[src/rtl/mux_n_to1_reg.sv]
// mux_n_to1_reg: N-to-1 channel multiplexer with a single registered output stage.
// Selection is either fixed from sel (MODE 0) or round-robin among valid
// channels (MODE 1). The output stage is a one-entry valid/ready buffer that
// sustains one word per cycle when downstream keeps out_ready high.
//
// Ports:
//   clk        - rising-edge clock
//   rst_n      - asynchronous active-low reset
//   in_data    - N packed channels, channel i at [i*WIDTH +: WIDTH]
//   in_valid   - per-channel valid
//   in_ready   - per-channel ready (combinational, at most one bit high)
//   sel        - fixed channel select (MODE 0 only)
//   out_data   - registered selected word
//   out_chan   - channel index that supplied out_data
//   out_valid  - out_data holds an untaken word
//   out_ready  - downstream accepts the word this cycle
//   xfer_count - wrapping count of accepted input transfers
module mux_n_to1_reg #(
  parameter int WIDTH = 16,
  parameter int N     = 4,
  parameter int MODE  = 0,
  localparam int SELW = (N > 1) ? $clog2(N) : 1
) (
  input  logic                 clk,
  input  logic                 rst_n,
  input  logic [N*WIDTH-1:0]   in_data,
  input  logic [N-1:0]         in_valid,
  output logic [N-1:0]         in_ready,
  input  logic [SELW-1:0]      sel,
  output logic [WIDTH-1:0]     out_data,
  output logic [SELW-1:0]      out_chan,
  output logic                 out_valid,
  input  logic                 out_ready,
  output logic [15:0]          xfer_count
);

  logic [WIDTH-1:0] r_data;
  logic [SELW-1:0]  r_chan;
  logic             r_valid;
  logic [SELW-1:0]  r_ptr;
  logic [15:0]      r_cnt;

  logic             w_load_en;
  logic [SELW-1:0]  w_grant;
  logic             w_grant_vld;
  logic [WIDTH-1:0] w_sel_data;
  logic             w_xfer;
  logic [SELW-1:0]  w_ptr_next;

  assign w_load_en = !r_valid || out_ready;

  // Grant selection. MODE 0 never looks at in_valid so in_ready stays
  // independent of it; MODE 1 scans from r_ptr upward with wrap.
  always_comb begin
    w_grant     = '0;
    w_grant_vld = 1'b0;
    if (MODE == 0) begin
      if (int'(sel) < N) begin
        w_grant     = sel;
        w_grant_vld = 1'b1;
      end
    end else begin
      for (int unsigned k = 0; k < N; k++) begin
        if (!w_grant_vld && in_valid[(32'(r_ptr) + k) % N]) begin
          w_grant     = SELW'((32'(r_ptr) + k) % N);
          w_grant_vld = 1'b1;
        end
      end
    end
  end

  always_comb begin
    w_sel_data = '0;
    in_ready   = '0;
    for (int unsigned i = 0; i < N; i++) begin
      if (w_grant_vld && (SELW'(i) == w_grant)) begin
        w_sel_data  = in_data[i*WIDTH +: WIDTH];
        in_ready[i] = w_load_en;
      end
    end
  end

  assign w_xfer     = |(in_ready & in_valid);
  assign w_ptr_next = SELW'((32'(w_grant) + 1) % N);

  always_ff @(posedge clk or negedge rst_n) begin
    if (!rst_n) begin
      r_data  <= '0;
      r_chan  <= '0;
      r_valid <= 1'b0;
      r_ptr   <= '0;
      r_cnt   <= '0;
    end else begin
      if (w_xfer) begin
        r_data  <= w_sel_data;
        r_chan  <= w_grant;
        r_valid <= 1'b1;
        r_cnt   <= r_cnt + 16'd1;
      end else if (out_ready) begin
        r_valid <= 1'b0;
      end
      if (MODE != 0 && w_xfer) begin
        r_ptr <= w_ptr_next;
      end
    end
  end

  assign out_data   = r_data;
  assign out_chan   = r_chan;
  assign out_valid  = r_valid;
  assign xfer_count = r_cnt;

endmodule

[config.mk]
export PLATFORM = asap7
export DESIGN_NAME = mux_n_to1_reg
export DESIGN_NICKNAME = d
export VERILOG_FILES = /design/src/rtl/mux_n_to1_reg.sv
export SDC_FILE = /design/constraint.sdc
export NUM_CORES = 1
export LEC_CHECK = 0
export ABC_AREA = 0
export BUFFER_PORTS_ARGS = -buffer_cell BUFx2_ASAP7_75t_R
export CAP_MARGIN = 20
export CORE_ASPECT_RATIO = 2
export CORE_MARGIN = 2
export CORE_UTILIZATION = 45
export CORNER = BC
export DETAILED_ROUTE_END_ITERATION = 8
export PLACE_DENSITY = 0.75
export SYNTH_ARGS = -nofsm -noshare
export SYNTH_HDL_FRONTEND = slang
export SYNTH_SLANG_ARGS = --single-unit
export TNS_END_PERCENT = 30
[constraint.sdc]
# times in ps, capacitances in fF
create_clock -name clk -period 515 [get_ports clk]
set_input_delay 25.75 -clock clk [delete_from_list [all_inputs] [get_ports clk]]
set_output_delay 25.75 -clock clk [all_outputs]
set_load 1 [all_outputs]
[asap7_excerpts/config.mk]
# From asap7/config.mk (excerpt)
# The design's config.mk overrides what is set with ?=.
export DONT_USE_CELLS          = *x1p*_ASAP7* *xp*_ASAP7*
export DONT_USE_CELLS          += SDF* ICG*
export IO_PLACER_H             ?= M4
export IO_PLACER_V             ?= M5
export MIN_ROUTING_LAYER       ?= M2
export MIN_CLK_ROUTING_LAYER   ?= M4
export MAX_ROUTING_LAYER       ?= M7
[asap7_excerpts/tech.lef]
# From asap7/lef/asap7_tech_1x_201209.lef (excerpt)
LAYER M2
  TYPE ROUTING ;
  DIRECTION HORIZONTAL ;
  WIDTH 0.018 ;
  PITCH 0.045 0.036 ;
END M2
LAYER M3
  TYPE ROUTING ;
  DIRECTION VERTICAL ;
  PITCH 0.036 ;
  WIDTH 0.018 ;
END M3
LAYER M4
  TYPE ROUTING ;
  DIRECTION HORIZONTAL ;
  PITCH 0.048 ;
  WIDTH 0.024 ;
END M4
LAYER M5
  TYPE ROUTING ;
  DIRECTION VERTICAL ;
  PITCH 0.048 ;
  WIDTH 0.024 ;
END M5
LAYER M6
  TYPE ROUTING ;
  DIRECTION HORIZONTAL ;
  PITCH 0.064 ;
  WIDTH 0.032 ;
END M6
LAYER M7
  TYPE ROUTING ;
  DIRECTION VERTICAL ;
  PITCH 0.064 ;
  WIDTH 0.032 ;
  TYPE ROUTING ;
  DIRECTION VERTICAL ;
END M7
# From asap7/lef/asap7sc7p5t_28_R_1x_220121a.lef (excerpt)
SITE asap7sc7p5t
  CLASS CORE ;
  SIZE 0.054 BY 0.270 ;
END asap7sc7p5t
[asap7_excerpts/setRC.tcl]
# From asap7/setRC.tcl (excerpt)
# Resistance in kohm and capacitance in fF, per um of wire. Final timing uses extracted values instead.
set_layer_rc -layer M2 -resistance 4.62311E-02 -capacitance 1.84542E-01
set_layer_rc -layer M3 -resistance 3.63251E-02 -capacitance 1.53955E-01
set_layer_rc -layer M4 -resistance 2.03083E-02 -capacitance 1.89434E-01
set_layer_rc -layer M5 -resistance 1.93005E-02 -capacitance 1.71593E-01
set_layer_rc -layer M6 -resistance 1.18619E-02 -capacitance 1.76146E-01
set_layer_rc -layer M7 -resistance 1.25311E-02 -capacitance 1.47030E-01
set_wire_rc -signal -resistance 3.23151E-02 -capacitance 1.73323E-01
set_wire_rc -clock -resistance 5.13971E-02 -capacitance 1.44549E-01
[asap7_excerpts/cells.lib]
/* An excerpt, not the whole library; the values are those that the flow read. It holds, for a
   selection of cell families, the type with the most instances after synthesis (run 1). Some cells
   of the worst setup path after layout (run 1) are included. Delay tables are given for some arcs
   of that path, cut to the rows and columns near its slews and loads. Where several tables fit an
   arc's edges, the slowest sets its delay; tables that set no delay on this path are left out.
   Further tables are examples, with their first few index points only. All files have the units and
   conditions of the first. Everything else is left out. */
/* asap7/lib/NLDM/asap7sc7p5t_AO_RVT_FF_nldm_211120.lib.gz */
library (asap7sc7p5t_AO_RVT_FF_nldm_211120) {
  delay_model : table_lookup;
  capacitive_load_unit (1,ff);
  leakage_power_unit : "1pW";
  time_unit : "1ps";
  voltage_unit : "1V";
  nom_temperature : 0;
  nom_voltage : 0.77;
  operating_conditions (PVT_0P77V_0C) {
    process : 1;
    temperature : 0;
    voltage : 0.77;
  }
  lu_table_template (delay_template_7x7_x1) {
    variable_1 : input_net_transition;
    variable_2 : total_output_net_capacitance;
  }
  cell (AO21x1_ASAP7_75t_R) {
    area : 0.08748;
    leakage_power () {
      value : 82.0151;
    }
    pin (Y) {
      direction : output;
      function : "(A1 * A2) + (B)";
    }
    pin (A1) {
      direction : input;
      capacitance : 0.620008;
    }
    pin (A2) {
      direction : input;
      capacitance : 0.634173;
    }
    pin (B) {
      direction : input;
      capacitance : 0.634463;
    }
  }
  cell (AOI22x1_ASAP7_75t_R) {
    area : 0.1458;
    pin (Y) {
      direction : output;
      function : "(!A1 * !B1) + (!A1 * !B2) + (!A2 * !B1) + (!A2 * !B2)";
      timing () {
        related_pin : "B2";
        timing_sense : negative_unate;
        timing_type : combinational;
        when : "(!A1 * !A2 * B1)";
        cell_fall (delay_template_7x7_x1) {
          index_1 ("5, 10, 20");
          index_2 ("23.04, 46.08");
          values ( \
            "52.1659, 98.1295", \
            "53.6278, 99.6006", \
            "56.5507, 102.526" \
          );
        }
      }
    }
    pin (A1) {
      direction : input;
      capacitance : 1.19891;
    }
    pin (A2) {
      direction : input;
      capacitance : 1.33496;
    }
    pin (B1) {
      direction : input;
      capacitance : 1.10319;
    }
    pin (B2) {
      direction : input;
      capacitance : 1.24856;
    }
  }
}
/* asap7/lib/NLDM/asap7sc7p5t_INVBUF_RVT_FF_nldm_220122.lib.gz */
library (asap7sc7p5t_INVBUF_RVT_FF_nldm_211120) {
  lu_table_template (delay_template_7x7_x1) {
    variable_1 : input_net_transition;
    variable_2 : total_output_net_capacitance;
  }
  cell (BUFx3_ASAP7_75t_R) {
    area : 0.08748;
    pin (Y) {
      direction : output;
      function : "A";
      timing () {
        related_pin : "A";
        timing_sense : positive_unate;
        timing_type : combinational;
        cell_rise (delay_template_7x7_x1) {
          index_1 ("10, 20");
          index_2 ("11.52, 23.04, 46.08");
          values ( \
            "22.9715, 33.2555, 53.6453", \
            "25.6585, 35.9459, 56.3511" \
          );
        }
      }
    }
    pin (A) {
      direction : input;
      capacitance : 0.693513;
    }
  }
  cell (INVx1_ASAP7_75t_R) {
    area : 0.04374;
    leakage_power () {
      value : 32.6162;
    }
    pin (Y) {
      direction : output;
      function : "!A";
      timing () {
        related_pin : "A";
        timing_sense : negative_unate;
        timing_type : combinational;
        cell_rise (delay_template_7x7_x1) {
          index_1 ("40, 80, 160");
          index_2 ("0.72, 1.44, 2.88");
          values ( \
            "11.5826, 15.3862, 21.4407", \
            "15.5679, 20.7902, 28.861", \
            "21.3729, 28.3053, 39.0587" \
          );
        }
      }
    }
    pin (A) {
      direction : input;
      capacitance : 0.683716;
    }
  }
}
/* asap7/lib/NLDM/asap7sc7p5t_SIMPLE_RVT_FF_nldm_211120.lib.gz */
library (asap7sc7p5t_SIMPLE_RVT_FF_nldm_250407) {
  lu_table_template (delay_template_7x7) {
    variable_1 : input_net_transition;
    variable_2 : total_output_net_capacitance;
  }
  cell (AND2x2_ASAP7_75t_R) {
    area : 0.08748;
    cell_leakage_power : 91.3895;
    leakage_power () {
      value : 91.3895;
    }
    pin (Y) {
      direction : output;
      function : "(A * B)";
      timing () {
        related_pin : "A";
        timing_sense : positive_unate;
        timing_type : combinational;
        cell_rise (delay_template_7x7) {
          index_1 ("20, 40, 80, 160");
          index_2 ("2.88, 5.76");
          values ( \
            "19.9057, 24.2429", \
            "22.4671, 26.8813", \
            "25.939, 30.4172", \
            "30.0272, 34.6335" \
          );
        }
      }
    }
    pin (A) {
      direction : input;
      capacitance : 0.565527;
    }
    pin (B) {
      direction : input;
      capacitance : 0.577011;
    }
  }
  cell (OR2x2_ASAP7_75t_R) {
    area : 0.08748;
    cell_leakage_power : 106.799;
    leakage_power () {
      value : 106.799;
    }
    pin (Y) {
      direction : output;
      function : "(A) + (B)";
    }
    pin (A) {
      direction : input;
      capacitance : 0.574119;
    }
    pin (B) {
      direction : input;
      capacitance : 0.572042;
    }
  }
  cell (OR3x4_ASAP7_75t_R) {
    area : 0.13122;
    pin (Y) {
      direction : output;
      function : "(A) + (B) + (C)";
      timing () {
        related_pin : "B";
        timing_sense : positive_unate;
        timing_type : combinational;
        cell_fall (delay_template_7x7) {
          index_1 ("40, 80, 160, 320");
          index_2 ("2.88, 5.76, 11.52");
          values ( \
            "41.6413, 45.0155, 50.4422", \
            "49.6635, 53.1204, 58.6526", \
            "62.2092, 65.8244, 71.5661", \
            "81.8059, 85.6388, 91.7087" \
          );
        }
      }
    }
    pin (A) {
      direction : input;
      capacitance : 0.654447;
    }
    pin (B) {
      direction : input;
      capacitance : 0.61331;
    }
    pin (C) {
      direction : input;
      capacitance : 0.642274;
    }
  }
  cell (XNOR2x2_ASAP7_75t_R) {
    area : 0.16038;
    pin (Y) {
      direction : output;
      function : "(A * B) + (!A * !B)";
      timing () {
        related_pin : "B";
        timing_sense : non_unate;
        timing_type : combinational;
        cell_rise (delay_template_7x7) {
          index_1 ("10, 20");
          index_2 ("1.44, 2.88");
          values ( \
            "21.748, 24.0141", \
            "24.3823, 26.647" \
          );
        }
      }
    }
    pin (A) {
      direction : input;
      capacitance : 1.08224;
    }
    pin (B) {
      direction : input;
      capacitance : 1.01434;
    }
  }
}
/* asap7/lib/NLDM/asap7sc7p5t_SEQ_RVT_FF_nldm_220123.lib */
library (asap7sc7p5t_SEQ_RVT_FF_nldm_220123) {
  power_lut_template (passive_power_template_7x1) {
    variable_1 : input_transition_time;
  }
  cell (DFFASRHQNx1_ASAP7_75t_R) {
    area : 0.37908;
    leakage_power () {
      value : 190.671;
    }
    pin (QN) {
      direction : output;
      function : "IQN";
    }
    pin (CLK) {
      direction : input;
      capacitance : 0.503152;
      internal_power () {
        when : "(!D * !RESETN * !SETN * !QN)";
        rise_power (passive_power_template_7x1) {
          index_1 ("5, 10");
          values ( \
            "0.3345, 0.32966" \
          );
        }
      }
    }
    pin (D) {
      direction : input;
      capacitance : 0.623429;
    }
    pin (RESETN) {
      direction : input;
      capacitance : 0.802909;
    }
    pin (SETN) {
      direction : input;
      capacitance : 1.16446;
    }
    ff (IQN,IQNN) {
      clear : "!SETN";
      clocked_on : "CLK";
      next_state : "!D";
      preset : "!RESETN";
    }
  }
}
# Word-level counts from Yosys, hierarchy flattened
# Index checks and enable logic that the tools add are counted.
# W data, S select, Z words.
# totals
input_bits	73
mem_bits_ro	0
n_memories	0
word_cells	24
latchBits	0
register_bits	35
ramBits	0
output_inout_bits	39
# classes
shifts	0
order_cmp	0
muxes	10
bitwise	1
n_reduce_logical	5
add_sub_neg	1
eq_ne	3
n_div	0
n_mul	0
# ops
operator	n
$mux W16	4
$add A16 B1 Y16 const B	1
$mux W1	6
$and A4 B4 Y4	1
$eq A2 B2 Y1 const A	2
$reduce_or A4 Y1	1
$eq A1 B2 Y1 const A	1
$logic_not A2 Y1	1
$reduce_bool A2 Y1	1
$logic_not A1 Y1	1
$logic_or A1 B1 Y1	1

# Longest topological paths before layout
# Gate-level depths: netlist (run 1).
# depth
ltp_word	6
depth_mapped	8

# Worst setup path before layout (run 1)
# Ideal clock, no wire load.
# synth_timing
path_type	reg2reg
from	register r_cnt[1], in the netlist xfer_count[1]
to	register r_cnt[15], in the netlist xfer_count[15]
path_slack_ps	303.7
period_less_slack_ps	211.3
path_stages_with_launch	7
arrival_ps	196.1
required_ps	499.8
path_cell_list	DFFASRHQNx1 -> OR4x1 -> BUFx6f -> OR5x1 -> OR3x1 -> OR5x1 -> XNOR2x1
# synth_via
elab_chain_cells	1
# synth_lines
item	line_no	source
from (decl)	41	logic [15:0] r_cnt;
from (signal assigned)	98	r_cnt <= r_cnt + 16'd1;
$add A16 B1 Y16	98	
# No other way between the ends.
# A chain may end at the register's enable or synchronous reset.

# Worst setup path in the final report (run 1)
# layout_timing
from	input sel[1]
to	register r_cnt[5], in the netlist xfer_count[5]
# layout_via
elab_chain_cells	4
word_cells_on_any_way	10
classes_between	3 x eq/ne; 4 x mux; 1 x bitwise; 2 x reduce/logical
# layout_lines
item	line_no	source
from (decl)	29	input logic [SELW-1:0] sel,
$eq A1 B2 Y1 (tied with other cells)	76	if (w_grant_vld && (SELW'(i) == w_grant)) begin
$mux W1	76	
$and A4 B4 Y4 (*)	83	assign w_xfer = |(in_ready & in_valid);
$reduce_or A4 Y1 (*)	83	
# Every way passes the cells marked *; elsewhere a longest branch is shown, timed or not.

# Cells and area after synthesis (run 1), for the excerpt's cell types
# synth_cell_usage
lib_cell	n	area_um2
AO21x1	53	4.636
AND2x2	40	3.499
INVx1	37	1.618
DFFASRHQNx1	35	13.268
OR2x2	17	1.487
XNOR2x2	11	1.764
AOI22x1	1	0.146
OR3x4	1	0.131
BUFx3	1	0.087
types not in the excerpt (15)	61	6.269
all cells	257	32.907

# Slew, load and delay along the final worst setup path (run 1)
# With extracted wires. A load is pins plus wire; the timer also models wire resistance, so a delay can differ from the table's value at that load.
# layout_launch
path_type	in2reg
port_arrival_ps	25.8
# layout_path_arcs
lib_cell	pins	edges	input_wire_delay_ps	input_slew_ps	load_cap_fF	cell_delay_ps	out_arrival_ps
BUFx2	A -> Y	fall -> fall	0.1	0.2	23.01	36.6	62.4
INVx1	A -> Y	fall -> rise	2.6	65.0	0.71	14.0	79.0
BUFx3	A -> Y	rise -> rise	0.0	16.8	24.89	34.5	113.6
AND2x2	A -> Y	rise -> rise	1.6	57.2	3.30	24.5	139.7
AOI22x1	B2 -> Y	rise -> fall	0.2	14.8	26.71	60.7	200.6
OR3x4	B -> Y	fall -> fall	2.9	132.9	1.66	56.4	259.9
XNOR2x2	B -> Y	fall -> rise	0.1	15.1	0.76	22.0	282.0
# layout_capture
arrival_ps	282.1
required_ps	542.3
path_slack_ps	260.2

==> out/metrics.yaml, run 1 <==
run_status:
  status: "finished clean"
synthesis:
  synthAdderAreaFrac_pct: 0
  yosys.area_share.simple_pct: 22.5
  synth_compound_area_share_pct: 21.7
  netlist_instances: 257
  yosys.area.top_type: "DFFASRHQNx1"
  synth_xor_area_share_pct: 6.42
  ys_ff_latch: 35
  syn_avg_cell_area_um2: 0.128
  netlist_area_um2: 32.9
  synth_area_leaders: "DFFASRHQNx1, AO21x1, AND2x2"
  synth_seq_area_share_pct: 40.3
  synth_top_area_share_pct: 40.3
  synth_comb_area_leader: "simple AND/OR/NAND/NOR gates"
  synth.distinct_cells: 24
  yosys_warnings: 1
floorplanning:
  core_um2: 71.2
  die_h_um: 16.1
  chipWidth_um: 10.0
  initial_utilization_pct: 46.2
  num_rows: 44
  dieArea_um2: 162
  num_io_pins: 112
global_route:
  overflow: 0
  grt_pass1_wl_um: 1300
  track_usage_pct: 6.36
  grt_max_degree: 37
  first_global_vias: 2677
layout:
  layout-drive-gt1-share_pct: 53.1
  multiInputGateArea_um2: 16.7
  final.fill_count: 456
  post-route-util_pct: 62.3
  antenna_cells: 0
  nets: 466
  regArea_um2: 13.3
  fin_cells: 480
  area_growth_syn_to_layout_pct: 34.9
placement:
  place_congestion: 0.538
  placed_cells: 474
  pre_cts_ws_ps: 220
  port_buffers: 111
  dpl.hpwl_um: 724
power_and_ir_drop:
  leakage_nw: 23.3
  worst_ir_drop_vdd_mv: 1.25
  power_density_nw_per_um2: 7800
clock_network:
  post_cts_resize_count: 0
  cts.sinks: 35
  numCtsBuffers: 5
  clkLatencyLatePin_ps: 41
  clockBufferDepth: 2
  hold_buffers: 0
  htreeDepth: 2
  clockRootBuffer: "BUFx4"
  path_clk_slew_ps: 14
  post-cts-setup-buffers: 0
  cts_tree: "done"
sta:
  hold_viol: 0
  rsz0062_at_grt: "no"
  slew_viol_final: 0
  finalSetupTns_ps: 0
  max_slew_margin_pct: 47.9
  min_period_over_period_pct: 49.5
  fmax_ghz: 3.93
  setup_slack_ps: 260
  layout_min_cycle_time_ps: 255
  whs_ps: 0.701
  worst_pin_slew_ps: 167
  setup_viol: 0
  final.setup_skew_ps: 2.19
routing:
  drc: 0
  drt_iter0_drc: 70
  wirelength_um: 829
  wl_m2_um: 237
  num_vias: 2682
  wl_m4_um: 90
  avgViaCountPerCell: 5.59
  wl_per_cell_um: 1.73
  wl_m3_um: 415
  first_pass_iters: 3
  ant_nets: 0
setup_path:
  crit_path_end_kind: "register"
  arrival_ps: 282
  start_kind: "primary input"
  critPathKind: "in2reg"
  required_ps: 542
  worstPathMaxFanout: 36
hold_path:
  hold_class: "in2async"
flow_run:
  drv_cap: 0
==> synthesized netlist by cell type <==
cell type	count
AO21x1	53
AND2x2	40
INVx1	37
DFFASRHQNx1	35
OR2x2	17
OA211x2	16
BUFx2	15
XNOR2x2	11
OR5x1	6
OR4x1	5
AND3x1	4
OR4x2	3
OAI21x1	2
OR3x1	2
XNOR2x1	2
AO22x2	1
AOI21x1	1
AOI22x1	1
BUFx3	1
BUFx6f	1
NAND2x1	1
OR3x2	1
OR3x4	1
TIEHIx1	1
==> cell families (layout without fill, tap and decap cells) <==
| group | after synthesis | count (layout) |
|---|---|---|
| flops | 35 | 35 |
| simple gates | 80 | 80 |
| other cells | 1 | 35 |
| buf+inv | 54 | 155 |
| compound gates | 74 | 74 |
| xor+xnor | 13 | 13 |
==> placed cells by master (no fill, tap or decap), types with 5 or more instances in the layout <==
master and n:
BUFx4 5, OR2x2 17, OA211x2 16, AO21x1 53, XNOR2x2 11, TIEHIx1 35, OR5x1 6, OR4x1 5
BUFx2 112, INVx1 37, AND2x2 40, DFFASRHQNx1 35
==> metal layers <==
layer | up-vias | track usage, % | part of all wire [%]
M1 | 1081 | - | -
M2 | 1364 | 9.67 | 29
M3 | 173 | 13.5 | 50
M4 | 64 | 3.57 | 11
M5 | 0 | 4.38 | 10
M6 | 0 | 0 | 0
M7 | - | 0 | 0
==> state kept, by name, indices dropped and copies added, names as in the netlist <==
name and flops:
out_data 16, xfer_count 16, out_valid 1, out_chan 2
==> layout make-up <==
cell class	count	share of cell area (%)
Multi-Input combinational cell	167	37.5
Sequential cell	35	29.9
Timing Repair Buffer	112	18.4
Tap cell	88	5.78
Inverter	37	3.65
Tie cell	35	3.45
Clock buffer	6	1.31
==> worst max-delay path, stage by stage <==
cell and delay, ps:
BUFx2 37, INVx1 14, BUFx3 35, AND2x2 25
AOI22x1 61, OR3x4 56, XNOR2x2 22
==> metrics by stage <==
stage / area [um2] / total power, mW
6_report: 44.4 / 0.346
4_1_cts: 44.4 / 0.350
5_1_grt: 44.4 / 0.361
2_1_floorplan: 34.4 / 0.244
3_3_place_gp: 43.8 / 0.293
3_5_place_dp: 43.8 / 0.295
==> final timing paths <==
kind,slack [ps],startpoint,end,cells after the start
min,0.7,rst_n,xfer_count[1],1
max reg2reg,271,out_valid,xfer_count[5],5
max in group asynchronous,490,rst_n,out_data[13],1
min in group clk,8,out_ready,out_valid,3
min reg2reg,43,xfer_count[15],xfer_count[15],2
max,260,sel[1],xfer_count[5],7
==> power by group <==
group	switching, mW	leakage (nW)	internal [mW]
registers	0.0200	4.01	0.123
logic	0.0645	18.9	0.0838
clock network	0.0296	0.424	0.0257
total	0.114	23.3	0.232
(Power assumes the default switching activity.)
==> run 2, diff against run 1 <==
- PLACE_DENSITY: 0.75 -> 0.78
- clock period: 515 -> 220 ps (I/O delays scaled with it)
==> out/metrics.yaml, run 2 (synthesis results as in run 1) <==
run_status:
  status: "finished clean"  # unchanged
floorplanning:
  core_um2: 71.2  # unchanged
  initial_utilization_pct: 46.2  # unchanged
  chipWidth_um: 10.0  # unchanged
  num_io_pins: 112  # unchanged
  die_h_um: 16.1  # unchanged
  num_rows: 44  # unchanged
  dieArea_um2: 162  # unchanged
setup_path:
  timing.rr.end: "out_chan[0]"  # was xfer_count[5]
  crit_path_max_incr_delay_ps: 44  # was 61 ps
  critPathKind: "reg2reg"  # was in2reg
  worstPathMaxFanout: 16  # was 36
  path_cells: "OR2x2 > AND2x2 > AOI22x1 > BUFx3 > AND2x2 > AO21x1"  # was BUFx2 > INVx1 > BUFx3 > AND2x2 > AOI22x1 > OR3x4 > XNOR2x2
  start_kind: "register"  # was primary input
  cp.buffers_inverters: 1  # was 3
  crit_slowest_cell: "DFFASRHQNx1"  # was AOI22x1
  path_common_cell: "AND2x2"
  cp.depth: 6  # was 7
  r2r-start: "out_valid"  # unchanged
  crit_path_end_kind: "register"  # unchanged
  arrival_ps: 237  # was 282 ps
  r2r_slack_ps: 11  # was 271 ps
  critPathTopFamily: "simple AND/OR/NAND/NOR gates"  # was buffers and inverters
  required_ps: 248  # was 542 ps
  ff2ff_path_depth: 6  # was 5
sta:
  max_slew_margin_pct: 69.6  # was 47.9%
  final.setup_skew_ps: 2.24  # was 2.19 ps
  finalSetupTns_ps: 0  # unchanged
  fmax_ghz: 4.78
  layout_min_cycle_time_ps: 209
  rsz0062_at_grt: "no"  # unchanged
  setup_viol: 0  # unchanged
  hold_viol: 0  # unchanged
  worst_pin_slew_ps: 97.2  # was 167 ps
  slew_viol_final: 0  # unchanged
  setup_slack_ps: 10.8  # was 260 ps
  min_period_over_period_pct: 95.1
placement:
  dpl.hpwl_um: 742  # was 724 um
  port_buffers: 111  # unchanged
  pre_cts_ws_ps: 15.5  # was 220 ps
  place_congestion: 0.534  # was 0.538
  placed_cells: 480  # was 474
routing:
  wl_per_cell_um: 1.72  # was 1.73 um
  num_vias: 2763  # was 2682
  first_pass_iters: 3  # unchanged
  ant_nets: 0  # unchanged
  wirelength_um: 850  # was 829 um
  drc: 0  # unchanged
  drt_iter0_drc: 58  # was 70
  avgViaCountPerCell: 5.60  # was 5.59
power_and_ir_drop:
  power_density_nw_per_um2: 19000  # was 7800 nW/um2
  comb_power_share_pct: 41.2  # was 42.8%
  switchingPower_uw: 285  # was 114 uW
  internal_power_uw: 580  # was 232 uW
  p_sw_share_pct: 33.0  # was 32.9%
  power_uw: 865  # was 346 uW
  leakage_nw: 24.3  # was 23.3 nW
  clkPwrFrac_pct: 20.4  # was 16.0%
  worst_ir_drop_vdd_mv: 5.27  # was 1.25 mV
  p_seq_share_pct: 38.4  # was 41.2%
layout:
  final_common_cell: "BUFx2"  # unchanged
  fin_cells: 493  # was 480
  multiInputGateArea_um2: 16.7  # unchanged
  nets: 477  # was 466
  final_cell_mix: "BUFx2, AO21x1, AND2x2"  # unchanged
  post-route-util_pct: 64.1  # was 62.3%
  final.fill_count: 435  # was 456
  regArea_um2: 13.3  # unchanged
  layout-drive-gt1-share_pct: 54.6  # was 53.1%
  antenna_cells: 0  # unchanged
  area_growth_syn_to_layout_pct: 38.6  # was 34.9%
flow_run:
  drv_cap: 0  # unchanged
clock_network:
  hold_buffers: 5  # was 0
  clockRootBuffer: "BUFx4"  # unchanged
  cts_tree: "done"  # unchanged
  numCtsBuffers: 5  # unchanged
  cts.sinks: 35  # unchanged
  path_clk_slew_ps: 17  # was 14 ps
  htreeDepth: 2  # unchanged
  post-cts-setup-buffers: 0  # unchanged
  clockBufferDepth: 2  # unchanged
  post_cts_resize_count: 0  # unchanged
  clkLatencyLatePin_ps: 42  # was 41 ps
hold_path:
  hold_class: "in2reg"  # was in2async
  whs_path_depth: 3
  min_to: "out_chan[1]"
  min_from: "sel[1]"
global_route:
  grt_max_degree: 35  # was 37
  grt_pass1_wl_um: 1340  # was 1300 um
  overflow: 0  # unchanged
  track_usage_pct: 6.44  # was 6.36%
  first_global_vias: 2670  # was 2677
## run 2: cell count changes in the layout (fill, tap and decap cells not counted)
cell and change:
BUFx12 +1, BUFx3 +6, BUFx2 +4, INVx3 +1, INVx5 +1
## run 2: worst register-to-register path, stage by stage, from the launching register on
cell and delay (ps):
DFFASRHQNx1 44, OR2x2 26, AND2x2 22, AOI22x1 42
BUFx3 33, AND2x2 18, AO21x1 11
## run 2: cell type report
class,instances,share of cell area (%)
Clock buffer,6,1.63
Clock inverter,2,0.384
Inverter,37,3.55
Multi-Input combinational cell,167,36.5
Sequential cell,35,29.1
Tap cell,88,5.62
Tie cell,35,3.36
Timing Repair Buffer,123,19.9
## run 2: how the worst max path moves through the flow
stage | from | to | slack, ps
5_1_grt | out_valid | out_chan[0] | 4
4_1_cts | out_valid | out_chan[0] | 12
2_1_floorplan | xfer_count[1] | xfer_count[15] | 9
3_3_place_gp | out_valid | out_chan[0] | 18
3_5_place_dp | sel[0] | out_chan[0] | 15
6_report | out_valid | out_chan[0] | 11
## run 2: metal layers
layer / track usage, % / vias up / wire length [um]
M2: 10.5 / 1420 / 257
M7: 0 / - / 0
M6: 0 / 0 / 0
M3: 13.0 / 173 / 401
M4: 3.32 / 65 / 94
M5: 4.85 / 0 / 97
M1: - / 1105 / -
## run 2: through the flow
stage | hold WS (ps) | cell area (um2)
2_1_floorplan | -5.90 | 34.4
3_3_place_gp | 33.9 | 44.3
3_5_place_dp | 33.5 | 44.3
4_1_cts | 1.09 | 45.6
5_1_grt | 1.29 | 45.6
6_report | 1.49 | 45.6
## run 2: power by group through the flow
stage	Combinational, mW	Clock, mW	Sequential, mW
final	0.356	0.176	0.332
after global routing	0.377	0.185	0.337
after CTS	0.362	0.179	0.332
after detailed placement	0.359	0	0.338
after global placement	0.356	0	0.337
after floorplan	0.247	0	0.324
==> run 3, diff against run 2 <==
- PLACE_DENSITY: 0.78 -> 0.75
- clock period: 220 -> 270 ps (I/O delays scaled with it)
==> out/metrics.yaml, run 3 (synthesis results as in run 1) <==
floorplanning:
  core_um2: 71.2  # unchanged
  dieArea_um2: 162  # unchanged
  chipWidth_um: 10.0  # unchanged
  num_rows: 44  # unchanged
  die_h_um: 16.1  # unchanged
  num_io_pins: 112  # unchanged
  initial_utilization_pct: 46.2  # unchanged
clock_network:
  clkLatencyLatePin_ps: 41  # was 42 ps
  post_cts_resize_count: 0  # unchanged
  hold_buffers: 2  # was 5
  cts_tree: "done"  # unchanged
  clockBufferDepth: 2  # unchanged
  htreeDepth: 2  # unchanged
  clockRootBuffer: "BUFx4"  # unchanged
  path_clk_slew_ps: 15  # was 17 ps
  numCtsBuffers: 5  # unchanged
  post-cts-setup-buffers: 0  # unchanged
  cts.sinks: 35  # unchanged
setup_path:
  crit_path_max_incr_delay_ps: 51  # was 44 ps
  cp.buffers_inverters: 0  # was 1
  required_ps: 298  # was 248 ps
  path_common_cell: "OR5x1"  # was AND2x2
  r2r-start: "xfer_count[0]"  # was out_valid
  timing.rr.end: "xfer_count[15]"  # was out_chan[0]
  crit_slowest_cell: "DFFASRHQNx1"  # unchanged
  worstPathMaxFanout: 9  # was 16
  path_cells: "OR4x1 > OR5x1 > OR3x1 > OR5x1 > XNOR2x1"  # was OR2x2 > AND2x2 > AOI22x1 > BUFx3 > AND2x2 > AO21x1
  critPathKind: "reg2reg"  # unchanged
  crit_start: "xfer_count[0]"  # was out_valid
  cp.depth: 5  # was 6
  critPathTopFamily: "simple AND/OR/NAND/NOR gates"  # unchanged
  r2r_slack_ps: 44  # was 11 ps
  arrival_ps: 254  # was 237 ps
  ff2ff_path_depth: 5  # was 6
  start_kind: "register"  # unchanged
  crit_path_end: "xfer_count[15]"  # was out_chan[0]
  crit_path_end_kind: "register"  # unchanged
power_and_ir_drop:
  power_density_nw_per_um2: 15500  # was 19000 nW/um2
  worst_ir_drop_vdd_mv: 3.59  # was 5.27 mV
  leakage_nw: 24.1  # was 24.3 nW
placement:
  place_congestion: 0.533  # was 0.534
  detailed_place.area_um2: 44.2  # was 44.3 um2
  pre_cts_ws_ps: 46.7  # was 15.5 ps
  port_buffers: 111  # unchanged
  dpl.hpwl_um: 749  # was 742 um
routing:
  first_pass_iters: 3  # unchanged
  wirelength_um: 855  # was 850 um
  ant_nets: 0  # unchanged
  avgViaCountPerCell: 5.53  # was 5.60
  wl_per_cell_um: 1.75  # was 1.72 um
  drt_iter0_drc: 26  # was 58
  num_vias: 2699  # was 2763
  drc: 0  # unchanged
sta:
  whs_ps: 2.45  # was 1.49 ps
  rsz0062_at_grt: "no"  # unchanged
  worst_pin_slew_ps: 112  # was 97.2 ps
  hold_viol: 0  # unchanged
  setup_viol: 0  # unchanged
  final.setup_skew_ps: 2.24  # about the same
  fmax_ghz: 4.43  # was 4.78 GHz
  max_slew_margin_pct: 65.0  # was 69.6%
  setup_slack_ps: 44.3  # was 10.8 ps
  finalSetupTns_ps: 0  # unchanged
  slew_viol_final: 0  # unchanged
  layout_min_cycle_time_ps: 226  # was 209 ps
  min_period_over_period_pct: 83.6  # was 95.1%
hold_path:
  hold_class: "in2reg"  # unchanged
  min_from: "in_valid[2]"  # was sel[1]
run_status:
  status: "finished clean"  # unchanged
layout:
  final.fill_count: 430  # was 435
  antenna_cells: 0  # unchanged
  layout-drive-gt1-share_pct: 54.0  # was 54.6%
  fin_area_um2: 45.3  # was 45.6 um2
  area_growth_syn_to_layout_pct: 37.7  # was 38.6%
  nets: 472  # was 477
  final_common_cell: "BUFx2"  # unchanged
  final_cell_mix: "BUFx2, AO21x1, AND2x2"  # unchanged
global_route:
  first_global_vias: 2729  # was 2670
  overflow: 0  # unchanged
  grt_max_degree: 36  # was 35
  track_usage_pct: 6.43  # was 6.44%
  grt_pass1_wl_um: 1320  # was 1340 um
flow_run:
  drv_cap: 0  # unchanged
## run 3: cell types whose count changed in the layout (fill, tap and decap cells not counted)
cell    previous run  this run
BUFx6f             0         1
BUFx8              0         2
BUFx2            116       114
INVx5              1         0
BUFx12             1         0
BUFx3              7         4
INVx3              1         0
## run 3: worst register-to-register path, stage delays in order (launching register included)
cell         delay, ps
DFFASRHQNx1         51
OR4x1               47
OR5x1               43
OR3x1               25
OR5x1               38
XNOR2x1             11
## run 3: layer usage
metal  vias up  global-route usage, %  wire (um)
M1        1095                      -          -
M5           0                   4.38         86
M4          65                   3.24         91
M2        1361                   9.98        252
M7           -                      0          0
M3         178                   13.7        425
M6           0                      0          0
## run 3: worst min path at each step
stage / endpoint / cells past startpoint
finish: out_chan[1] / 3
global route: out_chan[1] / 3
CTS: out_chan[1] / 3
detailed placement: xfer_count[2] / 1
global placement: xfer_count[2] / 1
floorplan: out_chan[0] / 0
## run 3: cell type report
type	count	area, um2	area share, %
multi-input cells	167	16.7	36.8
well taps	88	2.57	5.66
repair buffers	118	8.73	19.3
tie cells	35	1.53	3.38
inverters	37	1.62	3.57
clock buffers	8	0.933	2.06
flip-flops and latches	35	13.3	29.3
## run 3: per-stage QoR
step	utilization [%]	instances	total power, mW
3_3_place_gp	62.1	478	0.563
4_1_cts	63.6	488	0.709
3_5_place_dp	62.1	478	0.567
5_1_grt	63.6	488	0.729
2_1_floorplan	-	291	0.465
6_report	63.6	488	0.703
## run 3: power by group
| group | switching [mW] | internal [mW] |
|---|---|---|
| Sequential | 0.0379 | 0.234 |
| Clock | 0.0610 | 0.0820 |
| Combinational | 0.125 | 0.163 |
| Total | 0.224 | 0.479 |
